[src/rtl/cpu_pkg.sv]
// Shared widths, ALU opcodes and the operand bundle handed from the operand stage to the ALU.
package cpu_pkg;

    localparam int DW   = 8;
    localparam int NREG = 8;
    localparam int RW   = $clog2(NREG);

    typedef enum logic [3:0] {
        ALU_ADD  = 4'b0000,
        ALU_SUB  = 4'b0001,
        ALU_AND  = 4'b0010,
        ALU_OR   = 4'b0011,
        ALU_XOR  = 4'b0100,
        ALU_RXOR = 4'b0101,
        ALU_NOT  = 4'b0110,
        ALU_SHL  = 4'b1110,
        ALU_SHR  = 4'b1111
    } alu_op_t;

    typedef struct packed {
        logic [3:0]    cmd;
        logic [DW-1:0] a;
        logic [DW-1:0] b;
        logic [RW-1:0] rd;
    } alu_bundle_t;

endpackage

[src/rtl/reg_file.sv]
// Architectural register file: one write port, two combinational read ports that
// forward the same-cycle writeback value.
module reg_file #(
    parameter int DW   = cpu_pkg::DW,
    parameter int NREG = cpu_pkg::NREG,
    parameter int RW   = $clog2(NREG)
) (
    input  logic          clk,
    input  logic          rst_n,
    input  logic [RW-1:0] ra,
    input  logic [RW-1:0] rb,
    output logic [DW-1:0] rd_a,
    output logic [DW-1:0] rd_b,
    input  logic          wb_en,
    input  logic [RW-1:0] wb_rd,
    input  logic [DW-1:0] wb_data
);

    logic [DW-1:0] regs_q [NREG];
    logic [DW-1:0] regs_d [NREG];

    always_comb begin
        regs_d = regs_q;
        if (wb_en) begin
            regs_d[wb_rd] = wb_data;
        end
    end

    always_ff @(posedge clk or negedge rst_n) begin
        if (!rst_n) begin
            for (int i = 0; i < NREG; i++) begin
                regs_q[i] <= '0;
            end
        end else begin
            regs_q <= regs_d;
        end
    end

    // A writeback landing this cycle is visible to a read in the same cycle.
    assign rd_a = (wb_en && (wb_rd == ra)) ? wb_data : regs_q[ra];
    assign rd_b = (wb_en && (wb_rd == rb)) ? wb_data : regs_q[rb];

endmodule

[src/rtl/operand_stage.sv]
// Operand-fetch stage: reads operands, tracks pending destinations, and registers
// one ALU bundle per accepted instruction.
module operand_stage #(
    parameter int DW   = cpu_pkg::DW,
    parameter int NREG = cpu_pkg::NREG,
    parameter int RW   = $clog2(NREG)
) (
    input  logic          clk,
    input  logic          rst_n,
    input  logic          in_valid,
    output logic          in_ready,
    input  logic [3:0]    in_cmd,
    input  logic [RW-1:0] in_ra,
    input  logic [RW-1:0] in_rb,
    input  logic [RW-1:0] in_rd,
    input  logic          in_imm_en,
    input  logic [DW-1:0] in_imm,
    output logic          out_valid,
    input  logic          out_ready,
    output logic [3:0]    alu_cmd,
    output logic [DW-1:0] inA,
    output logic [DW-1:0] inB,
    output logic [RW-1:0] out_rd,
    input  logic          wb_en,
    input  logic [RW-1:0] wb_rd,
    input  logic [DW-1:0] wb_data
);

    // Handshake: a transfer happens on a rising edge where valid && ready; ready never
    // looks at valid, and the producer holds its payload stable while valid && !ready.

    logic [DW-1:0]        rf_a;
    logic [DW-1:0]        rf_b;
    logic [NREG-1:0]      pend_q;
    logic [NREG-1:0]      pend_d;
    logic                 out_valid_q;
    logic                 out_valid_d;
    cpu_pkg::alu_bundle_t bundle_q;
    cpu_pkg::alu_bundle_t bundle_d;
    logic                 hazard_a;
    logic                 hazard_b;
    logic                 hazard_d;
    logic                 accept;

    reg_file #(.DW(DW), .NREG(NREG), .RW(RW)) u_reg_file (
        .clk     (clk),
        .rst_n   (rst_n),
        .ra      (in_ra),
        .rb      (in_rb),
        .rd_a    (rf_a),
        .rd_b    (rf_b),
        .wb_en   (wb_en),
        .wb_rd   (wb_rd),
        .wb_data (wb_data)
    );

    // Sources covered by a same-cycle writeback are bypassed; a pending destination never is.
    assign hazard_a = pend_q[in_ra] && !(wb_en && (wb_rd == in_ra));
    assign hazard_b = !in_imm_en && pend_q[in_rb] && !(wb_en && (wb_rd == in_rb));
    assign hazard_d = pend_q[in_rd];

    assign in_ready = !(hazard_a || hazard_b || hazard_d) && (!out_valid_q || out_ready);
    assign accept   = in_valid && in_ready;

    always_comb begin
        pend_d = pend_q;
        if (wb_en) begin
            pend_d[wb_rd] = 1'b0;
        end
        if (accept) begin
            pend_d[in_rd] = 1'b1;
        end
    end

    always_comb begin
        bundle_d    = bundle_q;
        out_valid_d = out_valid_q;
        if (accept) begin
            bundle_d.cmd = in_cmd;
            bundle_d.a   = rf_a;
            bundle_d.b   = in_imm_en ? in_imm : rf_b;
            bundle_d.rd  = in_rd;
            out_valid_d  = 1'b1;
        end else if (out_valid_q && out_ready) begin
            out_valid_d = 1'b0;
        end
    end

    always_ff @(posedge clk or negedge rst_n) begin
        if (!rst_n) begin
            pend_q      <= '0;
            out_valid_q <= 1'b0;
            bundle_q    <= '0;
        end else begin
            pend_q      <= pend_d;
            out_valid_q <= out_valid_d;
            bundle_q    <= bundle_d;
        end
    end

    assign out_valid = out_valid_q;
    assign alu_cmd   = bundle_q.cmd;
    assign inA       = bundle_q.a;
    assign inB       = bundle_q.b;
    assign out_rd    = bundle_q.rd;

endmodule
[config.mk]
export PLATFORM = asap7
export DESIGN_NAME = operand_stage
export DESIGN_NICKNAME = d
export VERILOG_FILES = /design/src/rtl/cpu_pkg.sv /design/src/rtl/reg_file.sv /design/src/rtl/operand_stage.sv
export SDC_FILE = /design/constraint.sdc
export NUM_CORES = 1
export LEC_CHECK = 0
export BUFFER_PORTS_ARGS = -buffer_cell BUFx2_ASAP7_75t_R
export CORE_ASPECT_RATIO = 0.6
export CORE_UTILIZATION = 62
export CORNER = TC
export CTS_BUF_LIST = BUFx4_ASAP7_75t_R
export DETAILED_ROUTE_END_ITERATION = 8
export HOLD_SLACK_MARGIN = 15.0
export PLACE_DENSITY = 0.91
export SLEW_MARGIN = 20
export SYNTH_ARGS = -nofsm -noshare
export SYNTH_HDL_FRONTEND = slang
export SYNTH_SLANG_ARGS = --single-unit
[constraint.sdc]
# times in ps, capacitances in fF
create_clock -name clk -period 350 [get_ports clk]
set_input_delay 35 -clock clk [delete_from_list [all_inputs] [get_ports clk]]
set_output_delay 35 -clock clk [all_outputs]
set_load 1 [all_outputs]
==> impl_metrics.tcl, run 1 <==
set metrics [dict create \
    cp_cell_sequence "NAND2x1 -> OA211x2 -> OR3x1 -> AO33x2 -> OR4x1 -> INVx2 -> BUFx3" \
    seqCellArea_um2 36.4 \
    clock.fmax_mhz 2750 \
    cts_root_buf "BUFx4" \
    worstSetupPathDepth 7 \
    core_area_um2 142 \
    start_util 0.631 \
    synth_top_cell_area_share 0.407 \
    hold_viol 0 \
    grt_max_degree 52 \
    fill_cells 640 \
    multi_input_area_um2 44.5 \
    synth_compound_area_frac 0.258 \
    synth-simple-area-share 0.229 \
    vias_per_cell 7.82 \
    slew_headroom 0.657 \
    outcome "finished with violations" \
    clk_latency_ps 69 \
    grt_use_total 0.132 \
    synth_fa_ha_area_frac 0 \
    drcViolationCount 0 \
    fin_crit_sh 1.04 \
    reg2reg_depth 9 \
    maxSlewViolCount 0 \
    crit_family "compound AO/OA/AOI/OAI gates" \
    path_buf_inv 2 \
    vias 7302 \
    grt_overflow 0 \
    fin_ws_ps -13.5 \
    endpoint_kind "primary output" \
    p_leak_nw 70.5 \
    dp_hpwl_um 1590 \
    yosysWarnings 1 \
    drt_iter0_markers 235 \
    worstMarginPinSlew_ps 110 \
    synth-main-ff-cell "DFFASRHQNx1" \
    cts.sinks 96 \
    drive_above_1_share 0.365 \
    finalClockSkew_ps 5.07 \
    synth_top_cell_by_area "DFFASRHQNx1" \
    syn_area_per_cell_um2 0.130 \
    io_pins 63 \
    fin_crit_ps 363 \
    seq_area_frac_synth 0.407 \
    htreeDepth 3 \
    cts_buffer_depth 2 \
    grt_pass1_wl_um 3300 \
    synth_common_cells "DFFASRHQNx1 (96), NAND2x1 (92), INVx1 (88)" \
    drt-pass1-iter-count 4 \
    path_max_fanout 3 \
    synth.area.top_cells "DFFASRHQNx1 (41%), NAND2x1 (9.0%), OA211x2 (8.7%)" \
    failed_checks "negative setup slack" \
    cpPeakStageDelay_ps 76 \
    diodes 0 \
    power.density_nw_per_um2 10800 \
    async_flop_share 1.00 \
    rsz0062_at_grt "yes" \
    fp.dieW_um 17.5 \
    crit_required_ps 315 \
    wl_per_cell_um 2.33 \
    area.growth.synth_to_final_pct 15.6 \
    drv_cap 0 \
    synthDistinctLibCells 33 \
    die_area_um2 198 \
    final_nets 899 \
    ant_nets 0 \
    rows 34 \
    drt_wl_total_um 2180 \
    syn_inst 689 \
    min_path_type "in2reg" \
    ys_ff_latch 96 \
    cp_slowest_cell "DFFASRHQNx1" \
    synth_comb_area_leader "compound AO/OA/AOI/OAI gates" \
    crit_path_start_kind "register" \
    ir_drop_v 0.00549 \
    portBuffers 62 \
    power_w 0.00112 \
    tns_ps -13.5 \
    hold-path-cell-count 4 \
    fp.dieH_um 11.3 \
    cts_buffers 9 \
    crit_type "reg2out" \
    clk_pin_slew_worst_paths_ps 33 \
    cts_tree "built" \
    setup_violations 1 \
    place_congestion 0.599 \
    synth_xor_area_frac 0.0108 \
    syn-cell-area_um2 89.5 \
    grt_pass1_vias 6297 \
    yosys.cell_count.top_type "DFFASRHQNx1" \
    critPathArrivalTime_ps 328 \
]
final cells by class:
class	instances	area share
flip-flops and latches	96	0.352
clock buffers	9	0.00888
inverters	90	0.0383
repair buffers	122	0.0985
multi-input cells	446	0.430
clock inverters	7	0.0128
tie cells	96	0.0406
well taps	68	0.0192
worst paths after layout:
check                                            from                    end  slack, ps
max in group asynchronous                       rst_n  u_reg_file.regs_q[62]        230
worst min-delay path                        in_imm_en                 inB[1]         16
worst min register to register  u_reg_file.regs_q[63]  u_reg_file.regs_q[63]         60
worst max-delay path                        pend_q[5]               in_ready        -13
worst max register to register              pend_q[1]                 inA[5]          6
min in group asynchronous                       rst_n              out_rd[0]         22
metrics by stage:
| stage | area (um^2) | instances | setup slack (ps) | utilization | hold WS [ps] |
|---|---|---|---|---|---|
| 2_1_floorplan | 93.6 | 784 | 16.6 | - | 13.8 |
| 3_3_place_gp | 98.0 | 882 | 31.2 | 0.691 | 58.5 |
| 3_5_place_dp | 98.0 | 882 | 25.0 | 0.691 | 60.6 |
| 4_1_cts | 103 | 931 | -10.9 | 0.725 | 16.6 |
| 5_1_grt | 103 | 934 | -19.9 | 0.730 | 16.4 |
| 6_report | 103 | 934 | -13.5 | 0.730 | 16.4 |
power by group:
| part | internal [W] | switching, W |
|---|---|---|
| Combinational | 0.000241 | 0.000211 |
| Clock | 0.0000601 | 0.000130 |
| Sequential | 0.000415 | 0.0000646 |
| Total | 0.000716 | 0.000406 |
placed cells by master, fill, tap and decap left out, types with 33 or more instances in the layout:
| cell | count |
|---|---|
| DFFASRHQNx1 | 96 |
| TIEHIx1 | 96 |
| NAND2x1 | 92 |
| INVx1 | 88 |
| BUFx2 | 87 |
| AO21x1 | 70 |
| OA211x2 | 67 |
| OA21x2 | 51 |
| AND2x2 | 34 |
| NOR2x1 | 33 |
sequential cells by signal, summed over array words and instances, names as in the netlist:
register           count
out_valid              1
inB                    8
inA                    8
pend_q                 8
alu_cmd                4
u_reg_file.regs_q     64
out_rd                 3
tightest hold or removal path: cells and delay by family:
kind,cells,cell delay (ps)
buf+inv,1,23
compound gates,3,46
metal layers:
layer / global-route usage / up-vias / wire [um]
M4: 0.0575 / 62 / 487
M1: - / 2578 / -
M5: 0.0175 / 2 / 38
M7: 0 / - / 0
M2: 0.341 / 3814 / 704
M6: 0 / 0 / 0
M3: 0.238 / 846 / 946
kinds of logic after synthesis:
logic type             count (synthesis)
buffers and inverters                146
AND/OR/NAND/NOR                      226
other                                  1
XOR/XNOR                               6
flip-flops                            96
AO/OA/AOI/OAI                        214
timing repair:
action                                 4_1_cts  5_1_grt
setup buffers                                6        1
gates resized for setup                      1        1
endpoints found under the hold margin      114        0
setup endpoints to repair                    1       10
hold buffers                                27        0
pin swaps                                    2        1
(Power assumes the default switching activity.)
==> run 2, diff against run 1 <==
MAX_ROUTING_LAYER = M5   (was unset)
==> run 2 against run 1 <==
Net effect: the run still ends with negative setup slack unresolved; clock power is 6% lower; non-clock buffer count fell by 1; combinational power hardly changed; largest cell class unchanged; largest power group unchanged.
==> impl_metrics.tcl, run 2 (synthesized netlist as in run 1, its figures left out) <==
set metrics [dict create \
    rsz0062_at_grt "yes" \
    p_leak_nw 70.4 \
    internal_power_w 0.000718 \
    power_frac_comb 0.408 \
    cts_tree "built" \
    finalClockSkew_ps 5.75 \
    critPathArrivalTime_ps 329 \
    grt_pass1_vias 6215 \
    setup_violations 1 \
    endpoint_kind "primary output" \
    min_path_type "in2reg" \
    drt-m2-wl_um 717 \
    slew_headroom 0.635 \
    power_w 0.00111 \
    reg2reg_to "inA[5]" \
    cts_root_buf "BUFx4" \
    sw_frac_of_total 0.354 \
    maxSlewViolCount 0 \
    drt_wl_total_um 2160 \
    r2r-start "pend_q[1]" \
    grt_overflow 0 \
    pwr-share-clk 0.160 \
    wl_per_cell_um 2.32 \
    p_switching_w 0.000394 \
    worstHoldStart "out_ready" \
    rows 34 \
    ant_nets 0 \
    grt_max_degree 52 \
    drive_above_1_share 0.364 \
    die_area_um2 198 \
    fin_ws_ps -13.6 \
    rrSetupSlack_ps 4 \
    grt_use_total 0.170 \
    fin_crit_ps 364 \
    fp.dieW_um 17.5 \
    cts_buffers 9 \
    dp_hpwl_um 1600 \
    cts.sinks 96 \
    fin_crit_sh 1.04 \
    place_congestion 0.658 \
    vias_per_cell 7.84 \
    largest_reg_flops 64 \
    clock.fmax_mhz 2750 \
    power.density_nw_per_um2 10800 \
    failed_checks "negative setup slack" \
    wl_m4_um 478 \
    drt_iter0_markers 245 \
    crit_path_start_kind "register" \
    fill_cells 648 \
    hold_viol 0 \
    placed_area_um2 98.0 \
    clk_latency_ps 69 \
    hold-path-cell-count 5 \
    path_max_fanout 3 \
    reg2reg_depth 9 \
    io_pins 63 \
    grt_pass1_wl_um 3260 \
    dr_wl_m3_um 920 \
    highest_layer "M5" \
    area.growth.synth_to_final_pct 15.1 \
    core_area_um2 142 \
    portBuffers 62 \
    crit_type "reg2out" \
    htreeDepth 3 \
    drt-pass1-iter-count 4 \
    clk_pin_slew_worst_paths_ps 33 \
    start_util 0.631 \
    final_cell_mix "DFFASRHQNx1 (96), TIEHIx1 (96), NAND2x1 (92)" \
    diodes 0 \
    fin_area_um2 103 \
    worstMarginPinSlew_ps 117 \
    final_nets 898 \
    fp.dieH_um 11.3 \
    drv_cap 0 \
    top_register "u_reg_file.regs_q" \
    ir_drop_v 0.00464 \
    min_to "out_valid" \
    power_frac_seq 0.433 \
    drcViolationCount 0 \
    cts_buffer_depth 2 \
    crit_required_ps 315 \
    outcome "finished with violations" \
    vias 7315 \
]
## run 2: changes by cell type in the layout (fill, tap and decap cells not counted), sizes merged
cell / previous run / this run
CKINVDC: 3 / 1
INV: 94 / 95
## run 2: layout make-up
cell class,count,area (um^2),share of cell area
multi-input cells,446,44.5,0.432
flip-flops and latches,96,36.4,0.353
clock buffers,10,1.02,0.00991
clock inverters,6,0.729,0.00708
tie cells,96,4.20,0.0408
inverters,90,3.97,0.0385
well taps,68,1.98,0.0193
repair buffers,121,10.2,0.0991
## run 2: repair_timing
action                     CTS  global route
resized for setup            1             3
pin swaps                    2             3
setup buffers                6             1
hold endpoints to repair   114             0
setup endpoints to repair    1            17
hold buffers                26             0
## run 2: power groups by stage
| stage | registers [W] | logic, W | clock network [W] |
|---|---|---|---|
| 2_1_floorplan | 0.000479 | 0.000338 | 0 |
| 3_3_place_gp | 0.000487 | 0.000419 | 0 |
| 3_5_place_dp | 0.000490 | 0.000428 | 0 |
| 4_1_cts | 0.000479 | 0.000445 | 0.000177 |
| 5_1_grt | 0.000484 | 0.000471 | 0.000185 |
| 6_report | 0.000481 | 0.000453 | 0.000178 |
## run 2: worst max-delay path by stage
stage	startpoint	to	slack (ps)	depth (start not counted)
after floorplan	wb_rd[2]	in_ready	17	10
after global placement	wb_rd[1]	inA[5]	31	8
after detailed placement	wb_rd[1]	inA[5]	24	8
after CTS	pend_q[5]	in_ready	-11	7
after global routing	pend_q[1]	in_ready	-19	8
final	pend_q[5]	in_ready	-14	7
## run 2: metrics by stage
stage                      util  std cells  setup slack [ps]  hold WS [ps]  TNS (ps)
final                     0.726        933             -13.6          17.3     -13.6
after global routing      0.726        933             -19.4          15.2     -19.4
after global placement    0.691        882              31.4          58.5         0
after detailed placement  0.691        882              23.5          59.7         0
after floorplan               -        784              16.6          13.8         0
after CTS                 0.721        930             -11.1          15.5     -11.1
## run 2: layer usage
metal  global-route usage  up-vias
M1                      -     2576
M4                 0.0509       53
M5                 0.0229        0
M2                  0.349     3875
M7                      -        -
M6                      -        0
M3                  0.225      811
## run 2: critical path, stage by stage (launching register included)
cell and delay [ps]:
DFFASRHQNx1 76, NAND2x1 12, OA211x2 36, OR3x1 29, AO33x2 44, OR4x1 37
INVx2 9, BUFx3 16
